### config.mk
export PLATFORM = asap7
export DESIGN_NAME = ifetch_unit_flat
export DESIGN_NICKNAME = d
export VERILOG_FILES = /design/src/rtl/ifetch_unit_if.sv /design/src/rtl/ifetch_unit.sv /design/src/flat_wrapper.sv
export SDC_FILE = /design/constraint.sdc
export NUM_CORES = 1
export LEC_CHECK = 0
export BUFFER_PORTS_ARGS = -buffer_cell BUFx4_ASAP7_75t_R
export CORE_MARGIN = 0.5
export CORE_UTILIZATION = 50
export CORNER = TC
export DETAILED_ROUTE_END_ITERATION = 10
export GPL_ROUTABILITY_DRIVEN = 0
export PLACE_DENSITY = 0.88
export SLEW_MARGIN = 20
export SYNTH_ARGS = -nofsm -noshare
export SYNTH_HDL_FRONTEND = slang
export SYNTH_SLANG_ARGS = --single-unit
### constraint.sdc
# times in ps, capacitances in fF
create_clock -name clk -period 430 [get_ports clk]
set_clock_uncertainty 10 [all_clocks]
set_input_delay 86 -clock clk [delete_from_list [all_inputs] [get_ports clk]]
set_output_delay 86 -clock clk [all_outputs]
set_load 1 [all_outputs]
### src/rtl/ifetch_unit_if.sv
// Instruction-memory request/response bundle between the fetch stage and imem.
interface ifetch_unit_if;
    logic        imem_req;
    logic [31:0] imem_addr;
    logic        imem_ready;
    logic        imem_rvalid;
    logic [31:0] imem_rdata;

    modport master (output imem_req, imem_addr, input imem_ready, imem_rvalid, imem_rdata);
    modport slave  (input imem_req, imem_addr, output imem_ready, imem_rvalid, imem_rdata);
endinterface

### src/rtl/ifetch_unit.sv
// RV32I fetch stage: issues one imem request per PC, registers the returned word
// for decode, and handles stall, redirect flush, misalignment and response timeout.
module ifetch_unit #(
    parameter int          TIMEOUT_CYCLES = 16,
    parameter logic [31:0] NOP_INSTR      = 32'h0000_0013
) (
    input  logic                clk,
    input  logic                rst,
    input  logic [31:0]         pc_in,
    input  logic                stall,
    input  logic                flush,
    ifetch_unit_if.master       imem,
    output logic [31:0]         instr_out,
    output logic [31:0]         instr_pc_out,
    output logic                instr_valid,
    output logic                pc_advance,
    output logic                fetch_busy,
    output logic                fetch_err,
    output logic                misalign_err
);
    localparam int CW = (TIMEOUT_CYCLES > 2) ? $clog2(TIMEOUT_CYCLES) : 1;
    localparam logic [CW-1:0] CNT_LAST = CW'(TIMEOUT_CYCLES - 1);

    typedef enum logic [1:0] {IDLE, REQ, WAIT, VALID} state_t;

    state_t      state, state_n;
    logic [31:0] req_pc, req_pc_n;
    logic [CW-1:0] cnt, cnt_n;
    logic        discard, discard_n;
    logic        req_n, adv_n, iv_n, ferr_n, merr_n;
    logic [31:0] addr_n, instr_n, ipc_n;

    wire fetch_ok = !stall && !flush && !misalign_err;

    always_ff @(posedge clk) begin
        if (rst) begin
            state         <= IDLE;
            req_pc        <= '0;
            cnt           <= '0;
            discard       <= 1'b0;
            imem.imem_req <= 1'b0;
            imem.imem_addr <= '0;
            instr_out     <= NOP_INSTR;
            instr_pc_out  <= '0;
            instr_valid   <= 1'b0;
            pc_advance    <= 1'b0;
            fetch_busy    <= 1'b0;
            fetch_err     <= 1'b0;
            misalign_err  <= 1'b0;
        end else begin
            state         <= state_n;
            req_pc        <= req_pc_n;
            cnt           <= cnt_n;
            discard       <= discard_n;
            imem.imem_req <= req_n;
            imem.imem_addr <= addr_n;
            instr_out     <= instr_n;
            instr_pc_out  <= ipc_n;
            instr_valid   <= iv_n;
            pc_advance    <= adv_n;
            fetch_busy    <= (state_n != IDLE);
            fetch_err     <= ferr_n;
            misalign_err  <= merr_n;
        end
    end

    always_comb begin
        state_n = state;
        case (state)
            IDLE:  if (fetch_ok && pc_in[1:0] == 2'b00) state_n = REQ;
            REQ:   if (flush || imem.imem_ready) state_n = flush ? IDLE : WAIT;
            WAIT: begin
                if (imem.imem_rvalid)  state_n = (discard || flush) ? IDLE : VALID;
                else if (cnt == CNT_LAST) state_n = IDLE;
            end
            VALID: if (flush || !stall) state_n = IDLE;
            default: state_n = IDLE;
        endcase
    end

    always_comb begin
        req_pc_n  = req_pc;
        cnt_n     = cnt;
        discard_n = discard;
        req_n     = imem.imem_req;
        addr_n    = imem.imem_addr;
        instr_n   = instr_out;
        ipc_n     = instr_pc_out;
        iv_n      = instr_valid;
        adv_n     = 1'b0;
        ferr_n    = fetch_err;
        merr_n    = misalign_err && !flush;
        case (state)
            IDLE: begin
                if (fetch_ok) begin
                    if (pc_in[1:0] == 2'b00) begin
                        req_pc_n = pc_in;
                        addr_n   = pc_in;
                        req_n    = 1'b1;
                    end else begin
                        merr_n = 1'b1;
                    end
                end
            end
            REQ: begin
                if (flush) begin
                    req_n = 1'b0;
                end else if (imem.imem_ready) begin
                    req_n = 1'b0;
                    cnt_n = '0;
                end
            end
            WAIT: begin
                if (imem.imem_rvalid) begin
                    discard_n = 1'b0;
                    if (!(discard || flush)) begin
                        instr_n = imem.imem_rdata;
                        ipc_n   = req_pc;
                        iv_n    = 1'b1;
                    end
                end else if (cnt == CNT_LAST) begin
                    ferr_n    = 1'b1;
                    discard_n = 1'b0;
                end else begin
                    cnt_n = cnt + 1'b1;
                    // a redirect mid-wait still has to absorb the late response
                    if (flush) discard_n = 1'b1;
                end
            end
            VALID: begin
                if (flush) begin
                    iv_n    = 1'b0;
                    instr_n = NOP_INSTR;
                end else if (!stall) begin
                    adv_n = 1'b1;
                    iv_n  = 1'b0;
                end
            end
            default: ;
        endcase
    end
endmodule

### src/flat_wrapper.sv
// flat-port wrapper written by rule: the top's interface ports become plain ports
module ifetch_unit_flat 
#(
    parameter int          TIMEOUT_CYCLES = 16,
    parameter logic [31:0] NOP_INSTR      = 32'h0000_0013
)
  (clk, rst, pc_in, stall, flush, instr_out, instr_pc_out, instr_valid, pc_advance, fetch_busy, fetch_err, misalign_err, imem_imem_req, imem_imem_addr, imem_imem_ready, imem_imem_rvalid, imem_imem_rdata);
  ifetch_unit_if imem_i ();
  input  logic clk;
  input  logic rst;
  input  logic [31:0] pc_in;
  input  logic stall;
  input  logic flush;
  output logic [31:0] instr_out;
  output logic [31:0] instr_pc_out;
  output logic instr_valid;
  output logic pc_advance;
  output logic fetch_busy;
  output logic fetch_err;
  output logic misalign_err;
  output wire logic [$bits(imem_i.imem_req)-1:0] imem_imem_req;
  output wire logic [$bits(imem_i.imem_addr)-1:0] imem_imem_addr;
  input wire logic [$bits(imem_i.imem_ready)-1:0] imem_imem_ready;
  input wire logic [$bits(imem_i.imem_rvalid)-1:0] imem_imem_rvalid;
  input wire logic [$bits(imem_i.imem_rdata)-1:0] imem_imem_rdata;
  assign imem_imem_req = imem_i.imem_req;
  assign imem_imem_addr = imem_i.imem_addr;
  assign imem_i.imem_ready = imem_imem_ready;
  assign imem_i.imem_rvalid = imem_imem_rvalid;
  assign imem_i.imem_rdata = imem_imem_rdata;
  ifetch_unit #(.TIMEOUT_CYCLES(TIMEOUT_CYCLES), .NOP_INSTR(NOP_INSTR)) u_core (.clk(clk), .rst(rst), .pc_in(pc_in), .stall(stall), .flush(flush), .imem(imem_i), .instr_out(instr_out), .instr_pc_out(instr_pc_out), .instr_valid(instr_valid), .pc_advance(pc_advance), .fetch_busy(fetch_busy), .fetch_err(fetch_err), .misalign_err(misalign_err));
endmodule
==> flow_summary.json, run 1 <==
{
  "hold_viol": 0,
  "setup_slack_ps": 92.5,
  "synth_compound_area_frac": 0.201,
  "insertion_delay_ps": 65,
  "power_frac_clock": 0.328,
  "crit_required_ps": 484,
  "status": "finished, final reports clean",
  "post-synth-top-area-cell": "DFFHQNx1",
  "grt_pass1_wl_um": 2010,
  "worst_pin_slew_ps": 215,
  "grt-ovfl-total": 0,
  "drc": 0,
  "setup.worst_path.start_class": "flip-flop",
  "tritoncts": "built",
  "dieWidth_um": 12.4,
  "hpwl_um": 912,
  "cts_setup_buffers": 0,
  "dr.pass1.iters": 3,
  "final_design_area_no_fill_um2": 83.5,
  "yosysMostFrequentCell": "INVx1",
  "syn_avg_cell_area_um2": 0.130,
  "hold_class": "in -> reg",
  "synthTopCellsByCount": "110 x INVx1, 109 x DFFHQNx1, 68 x NAND2x1",
  "seq_area_frac_synth": 0.493,
  "avgRoutedWirePerCell_um": 1.70,
  "vias": 4804,
  "drive_gt1_frac": 0.454,
  "io_pins": 172,
  "p_switching_uw": 114,
  "synth_xor_area_frac": 0,
  "syn-num-nets": 567,
  "core_um2": 125,
  "via_per_inst": 6.53,
  "grt_max_degree": 67,
  "fin_crit_sh": 0.785,
  "nNetsFinal": 719,
  "dp_slack_ps": 69.3,
  "start_util": 0.516,
  "synth_cell_types": 27,
  "finalSetupTns_ps": 0,
  "max_freq_ghz": 2.96,
  "multiInputGateArea_um2": 24.4,
  "postRouteAntennaNets": 0,
  "cp_data_arrival_time_ps": 391,
  "wl_um": 1250,
  "die-area_um2": 153,
  "slew_headroom": 0.328,
  "syn_area_um2": 64.5,
  "ys_warn_count": 1,
  "worst-path-buf-inv": 2,
  "post_cts_resized": 0,
  "area_growth_pct": 29.5,
  "synthAdderAreaFrac": 0,
  "antenna_cells": 0,
  "crit_fanout": 35,
  "first_global_vias": 4691,
  "fp.dieH_um": 12.4,
  "slowest_stage": "OAI21x1",
  "placed_area_um2": 81.6,
  "yosys_register_bits": 109,
  "row_count": 41,
  "gr-usage-all-layers": 0.0996,
  "cp_cell_sequence": "INVx2, BUFx3, OAI21x1, AO32x1, AND2x2",
  "nFillCells": 641,
  "intPower_uw": 407,
  "critPathKind": "reg -> reg",
  "maxSlewViolCount": 0,
  "yosys.area_share.simple": 0.178,
  "cap_violations": 0,
  "pwr-share-seq": 0.587,
  "rsz0062_at_grt": "false",
  "finalSetupViolCount": 0,
  "endpoint_kind": "flip-flop",
  "ctsHoldBuffers": 0,
  "max_stage_delay_ps": 91,
  "min_period_ps": 337,
  "max-vdd-ir-drop_v": 0.00400,
  "regArea_um2": 31.8,
  "netlist_instances": 497,
  "synth_comb_area_leader": "compound AO/OA/AOI/OAI gates",
  "comb_power_share": 0.085,
  "io_buffer_count": 171,
  "power.density_mw_per_mm2": 6240,
  "cts.clk_slew.worst_paths_ps": 29,
  "power_leakage_uw": 0.0923,
  "cts_buffers": 9,
  "async_flop_share": 0,
  "dr.first_iter.drc_count": 117,
  "htree_num_levels": 3,
  "synth_top_area_frac": 0.493,
  "switching_share": 0.218,
  "fin_cells": 736,
  "root_buffer": "BUFx4",
  "cts_sinks": 109,
  "placed_cells": 720,
  "path_delay_family": "compound AO/OA/AOI/OAI gates",
  "synthFlopType": "DFFHQNx1",
  "cts_buffer_depth": 2,
  "synth_area_leaders": "DFFHQNx1 49%, OA211x2 12%, NAND2x1 9.2%"
}
## final timing paths
path	slack, ps	end	from	cells after the start
setup reg to reg	93	u_core.instr_out[17]	u_core.state[1]	5
hold / removal	39	u_core.pc_advance	stall	3
hold reg to reg	44	u_core.fetch_err	u_core.fetch_err	1
setup / recovery	93	u_core.instr_out[17]	u_core.state[1]	5
## power groups by stage
stage	registers (uW)	logic (uW)	clock network (uW)
detailed placement	319	44.5	0
finish	306	44.5	171
CTS	306	44.7	173
floorplan	319	21.4	0
global route	306	46.5	182
global placement	319	44.0	0
## flip-flops by register name, indices dropped and copies added (netlist names)
| signal | cells |
|---|---|
| u_core.fetch_busy | 1 |
| u_core.discard | 1 |
| u_core.state | 2 |
| u_core.instr_out | 32 |
| u_core.cnt | 4 |
| u_core.imem.imem_req | 1 |
| u_core.fetch_err | 1 |
| u_core.instr_pc_out | 32 |
| u_core.pc_advance | 1 |
| u_core.imem.imem_addr | 32 |
| u_core.instr_valid | 1 |
| u_core.misalign_err | 1 |
## through the flow
step,hold slack [ps],power (uW),util
after global placement,43.8,363,0.653
after detailed placement,45.1,364,0.653
after global routing,35.6,535,0.668
final,38.9,521,0.668
after floorplan,41.9,340,-
after CTS,37.2,523,0.668
## kinds of logic after synthesis
| logic type | Yosys count |
|---|---|
| buffers and inverters | 147 |
| and+or+nand+nor | 129 |
| DFF | 109 |
| AOI/OAI and AO/OA | 112 |
## layout make-up
class | instances | area share
clock buffers | 15 | 0.0215
clock inverters | 1 | 0.00122
inverters | 112 | 0.0594
multi-input cells | 241 | 0.292
flip-flops and latches | 109 | 0.381
well taps | 82 | 0.0286
repair buffers | 176 | 0.216
## layer usage
| layer | global-route usage | up-vias | routed length (um) |
|---|---|---|---|
| M6 | 0 | 0 | 0 |
| M5 | 0.0491 | 0 | 92 |
| M4 | 0.0323 | 125 | 119 |
| M3 | 0.194 | 323 | 583 |
| M2 | 0.216 | 2435 | 453 |
| M7 | 0 | - | 0 |
| M1 | - | 1921 | - |
## tightest hold or removal path: stages
cell and delay [ps]:
BUFx4 21, OR4x1 17, INVx1 7
## cells in the final DEF (no fill, tap or decap), types with 2 or more instances in the layout
| cell type | n |
|---|---|
| BUFx4 | 180 |
| INVx1 | 109 |
| DFFHQNx1 | 109 |
| NAND2x1 | 68 |
| OA211x2 | 64 |
| AND2x2 | 34 |
| AO32x1 | 29 |
| OR4x1 | 7 |
| OR3x1 | 6 |
| AO21x1 | 6 |
| AOI21x1 | 6 |
| NOR2x1 | 5 |
| AND3x1 | 5 |
| BUFx10 | 3 |
| BUFx6f | 3 |
| INVx2 | 2 |
| AND4x1 | 2 |
| OAI21x1 | 2 |
| OA21x2 | 2 |
| BUFx2 | 2 |
| BUFx3 | 2 |
Power figures use the tool's default switching activity.
==> inputs of run 2 (changes only) <==
clock period = 350 ps   (was 430 ps; I/O delays follow)
==> run 2 against run 1 <==
Against the previous run: global-route usage is 0.11 points higher; maximum frequency is 5.0% higher; setup slack worse by 64 ps; clock power is 8% higher; non-clock buffer count is 4 higher; critical path type unchanged.
==> flow_summary.json, run 2 (synthesis results as in run 1) <==
{
  "status": "finished, final reports clean",
  "die-area_um2": 153,
  "grt-ovfl-total": 0,
  "maxSlewViolCount": 0,
  "avgRoutedWirePerCell_um": 1.69,
  "hold_viol": 0,
  "comb_power_share": 0.090,
  "grt_pass1_wl_um": 2040,
  "start_util": 0.516,
  "core_um2": 125,
  "root_buffer": "BUFx4",
  "row_count": 41,
  "rr_startpoint": "u_core.state[1]",
  "io_buffer_count": 171,
  "critPathKind": "reg -> reg",
  "final_design_area_no_fill_um2": 83.8,
  "finalSetupTns_ps": 0,
  "dr.first_iter.drc_count": 154,
  "gr-usage-all-layers": 0.101,
  "intPower_uw": 470,
  "cts.clk_slew.worst_paths_ps": 31,
  "mostFrequentLayoutCells": "180 x BUFx4, 109 x INVx1, 109 x DFFHQNx1, 68 x NAND2x1, 64 x OA211x2",
  "reg.largest.list": "u_core.imem.imem_addr: 32 flops, u_core.instr_out: 32 flops, u_core.instr_pc_out: 32 flops",
  "wl_um": 1250,
  "worst_pin_slew_ps": 107,
  "crit_fanout": 64,
  "layout_commonest_cell": "BUFx4",
  "crit_required_ps": 393,
  "placed_cells": 724,
  "cts_buffer_depth": 2,
  "p_switching_uw": 146,
  "tritoncts": "built",
  "cts_buffers": 9,
  "vias": 4795,
  "endpoint_kind": "flip-flop",
  "cts_setup_buffers": 0,
  "max_freq_ghz": 3.11,
  "dieWidth_um": 12.4,
  "fin_cells": 740,
  "io_pins": 172,
  "post_cts_resized": 0,
  "hold_class": "in -> reg",
  "grt_max_degree": 65,
  "power_frac_clock": 0.301,
  "cap_violations": 0,
  "hp-start": "stall",
  "power_leakage_uw": 0.0934,
  "postRouteAntennaNets": 0,
  "ctsHoldBuffers": 0,
  "area_growth_pct": 30.0,
  "antenna_cells": 0,
  "hpwl_um": 924,
  "finalSetupViolCount": 0,
  "critPathLaunch": "u_core.state[1]",
  "first_global_vias": 4696,
  "cp_data_arrival_time_ps": 364,
  "setup.worst_path.start_class": "flip-flop",
  "power.density_mw_per_mm2": 7350,
  "fp.dieH_um": 12.4,
  "max-vdd-ir-drop_v": 0.00539,
  "insertion_delay_ps": 66,
  "drive_gt1_frac": 0.457,
  "htree_num_levels": 3,
  "rsz0062_at_grt": "false",
  "pwr-share-seq": 0.609,
  "drc": 0,
  "slew_headroom": 0.666,
  "switching_share": 0.237,
  "fin_crit_sh": 0.918,
  "dr.pass1.iters": 3,
  "via_per_inst": 6.48,
  "nNetsFinal": 723,
  "placed_area_um2": 82.3,
  "min_period_ps": 321,
  "cts_sinks": 109
}
-- run 2: changes by cell type in the layout (fill, tap and decap cells not counted) --
cell    delta
BUFx10     -3
BUFx2      -2
BUFx24     +1
BUFx3      +4
BUFx4f     +1
BUFx6f     -1
INVx3      +4
INVx5      -1
INVx6      +1
-- run 2: layer usage --
metal  part of all wire  vias up  wire (um)  track usage
M1                    -     1929          -            -
M2                 0.35     2436        441        0.215
M3                 0.47      314        590        0.199
M4                0.092      116        115       0.0342
M5                0.082        0        102       0.0475
M6                    0        0          0            0
M7                    0        -          0            0
-- run 2: critical path: stages (launching register included) --
cell	delay [ps]
DFFHQNx1	77
INVx2	14
OR4x1	37
OR4x1	48
BUFx24	35
NAND2x1	26
OA211x2	30
-- run 2: area by class of cell --
type	instances	area, um2
clock buffers	11	1.15
well taps	82	2.39
multi-input cells	241	24.4
inverters	112	4.96
flip-flops and latches	109	31.8
clock inverters	5	0.408
repair buffers	180	18.7
fillers	656	41.1
-- run 2: worst paths after layout --
check / slack [ps] / endpoint / depth (start not counted)
setup reg to reg: 29 / u_core.imem.imem_addr[9] / 6
hold / removal: 21 / u_core.pc_advance / 3
hold reg to reg: 44 / u_core.fetch_err / 1
setup / recovery: 29 / u_core.imem.imem_addr[9] / 6
-- run 2: power groups by stage --
stage | Clock (uW) | Combinational, uW | Sequential [uW]
6_report | 185 | 55.4 | 375
5_1_grt | 197 | 57.9 | 376
4_1_cts | 188 | 55.5 | 376
3_5_place_dp | 0 | 55.3 | 392
3_3_place_gp | 0 | 54.6 | 392
2_1_floorplan | 0 | 26.3 | 392
-- run 2: per-stage QoR --
stage / total power [uW] / utilization / hold WS [ps] / worst slack (ps)
floorplan: 418 / - / 41.9 / 65.0
global placement: 447 / 0.658 / 43.5 / 38.6
detailed placement: 447 / 0.658 / 44.1 / 35.7
CTS: 619 / 0.671 / 19.8 / 46.4
global route: 631 / 0.671 / 17.9 / 30.4
finish: 616 / 0.671 / 21.0 / 28.6
==> inputs of run 3 (changes only) <==
CORE_UTILIZATION = 51   (was 50)
PLACE_DENSITY = 0.89   (was 0.88)
==> run 3 against run 2 <==
Against the previous run: wire length increased by 1.0%; global-route usage grew 0.40 points; sequential power is essentially flat; worst hold slack better by 0.87 ps; register-to-register slack worse by 4 ps; utilization is 0.47 points higher.
==> flow_summary.json, run 3 (synthesis results as in run 1) <==
{
  "cap_violations": 0,
  "hold_class": "in -> reg",
  "max_freq_ghz": 3.07,
  "status": "finished, final reports clean",
  "postRouteAntennaNets": 0,
  "power.density_mw_per_mm2": 7550,
  "wl_um": 1260,
  "hp-start": "stall",
  "grt_pass1_wl_um": 2070,
  "rr_worst_depth": 5,
  "hold_viol": 0,
  "slew_headroom": 0.472,
  "critPathKind": "reg -> reg",
  "row_count": 41,
  "via_per_inst": 6.50,
  "power_frac_clock": 0.318,
  "nNetsFinal": 722,
  "gr-usage-all-layers": 0.105,
  "post_cts_resized": 0,
  "reg2reg_to": "u_core.instr_pc_out[5]",
  "m2_length_um": 438,
  "power_leakage_uw": 0.0924,
  "first_global_vias": 4686,
  "intPower_uw": 492,
  "cts.clk_slew.worst_paths_ps": 29,
  "hold_depth": 3,
  "cts_setup_buffers": 0,
  "io_buffer_count": 171,
  "cts_buffers": 9,
  "cts_buffer_depth": 2,
  "core_um2": 124,
  "dr.pass1.iters": 4,
  "htree_num_levels": 3,
  "tritoncts": "built",
  "crit_required_ps": 392,
  "reg.largest.list": "u_core.imem.imem_addr: 32 flops, u_core.instr_out: 32 flops, u_core.instr_pc_out: 32 flops",
  "maxSlewViolCount": 0,
  "hpwl_um": 939,
  "fin_hold_ws_ps": 21.9,
  "die-area_um2": 150,
  "finalSetupTns_ps": 0,
  "io_pins": 172,
  "insertion_delay_ps": 65,
  "rr_startpoint": "u_core.state[0]",
  "min_period_ps": 326,
  "switching_share": 0.221,
  "drc": 0,
  "layout_commonest_cell": "BUFx4",
  "fin_crit_sh": 0.931,
  "drive_gt1_frac": 0.457,
  "min_to": "u_core.pc_advance",
  "pwr-share-seq": 0.595,
  "comb_power_share": 0.086,
  "power_uw": 631,
  "wl_m4_um": 96,
  "fp.dieH_um": 12.2,
  "cp_data_arrival_time_ps": 368,
  "p_switching_uw": 140,
  "dr.first_iter.drc_count": 155,
  "mostFrequentLayoutCells": "180 x BUFx4, 109 x INVx1, 109 x DFFHQNx1, 68 x NAND2x1, 64 x OA211x2",
  "start_util": 0.521,
  "max-vdd-ir-drop_v": 0.00448,
  "vias": 4805,
  "rsz0062_at_grt": "false",
  "avgRoutedWirePerCell_um": 1.71,
  "endpoint_kind": "flip-flop",
  "m3_length_um": 625,
  "area_growth_pct": 29.7,
  "setup.worst_path.start_class": "flip-flop",
  "grt_max_degree": 66,
  "cts_sinks": 109,
  "grt-ovfl-total": 0,
  "ctsHoldBuffers": 0,
  "root_buffer": "BUFx4",
  "antenna_cells": 0,
  "dieWidth_um": 12.2,
  "crit_fanout": 65,
  "finalSetupViolCount": 0,
  "ff2ff_setup_slack_ps": 24,
  "worst_pin_slew_ps": 169
}
-- run 3: changes by cell type in the layout (fill, tap and decap cells not counted) --
cell    change
INVx6       -1
BUFx10      +2
INVx3       -2
BUFx24      -1
BUFx2       +1
-- run 3: power by group through the flow --
stage	clock network, uW	registers [uW]	logic (uW)
after detailed placement	0	392	54.6
after floorplan	0	392	26.3
after global placement	0	392	53.8
after CTS	203	376	54.7
final	201	376	54.5
after global routing	213	376	56.8
-- run 3: area by class of cell --
class	instances	area, um2
multi-input cells	241	24.4
clock buffers	14	1.63
repair buffers	179	18.3
fillers	601	40.1
inverters	112	4.96
well taps	82	2.39
clock inverters	2	0.146
flip-flops and latches	109	31.8
-- run 3: critical path, cell delays in order (launching register included) --
cell	delay (ps)
DFFHQNx1	86
INVx3	19
OR5x1	54
BUFx6f	34
NAND2x1	30
OA211x2	31
-- run 3: how the worst max path moves through the flow --
| stage | from | to | cells past startpoint |
|---|---|---|---|
| finish | u_core.state[0] | u_core.instr_pc_out[5] | 5 |
| global route | u_core.state[0] | u_core.instr_pc_out[6] | 5 |
| CTS | u_core.state[0] | u_core.imem.imem_addr[28] | 6 |
| detailed placement | flush | u_core.imem.imem_addr[22] | 6 |
| global placement | flush | u_core.imem.imem_addr[22] | 6 |
| floorplan | flush | u_core.imem.imem_addr[5] | 7 |
-- run 3: layer usage --
layer | vias to the layer above | GRT usage
M1 | 1927 | -
M2 | 2423 | 0.221
M3 | 317 | 0.210
M4 | 136 | 0.0262
M5 | 2 | 0.0581
M6 | 0 | 0
M7 | - | 0
-- run 3: per-stage QoR --
| stage | std cells | worst slack (ps) | cell area (um2) | utilization |
|---|---|---|---|---|
| 2_1_floorplan | 497 | 65.0 | 64.5 | - |
| 3_3_place_gp | 723 | 42.8 | 81.8 | 0.661 |
| 3_5_place_dp | 723 | 38.6 | 81.8 | 0.661 |
| 4_1_cts | 739 | 41.9 | 83.6 | 0.676 |
| 5_1_grt | 739 | 28.5 | 83.6 | 0.676 |
| 6_report | 739 | 24.1 | 83.6 | 0.676 |
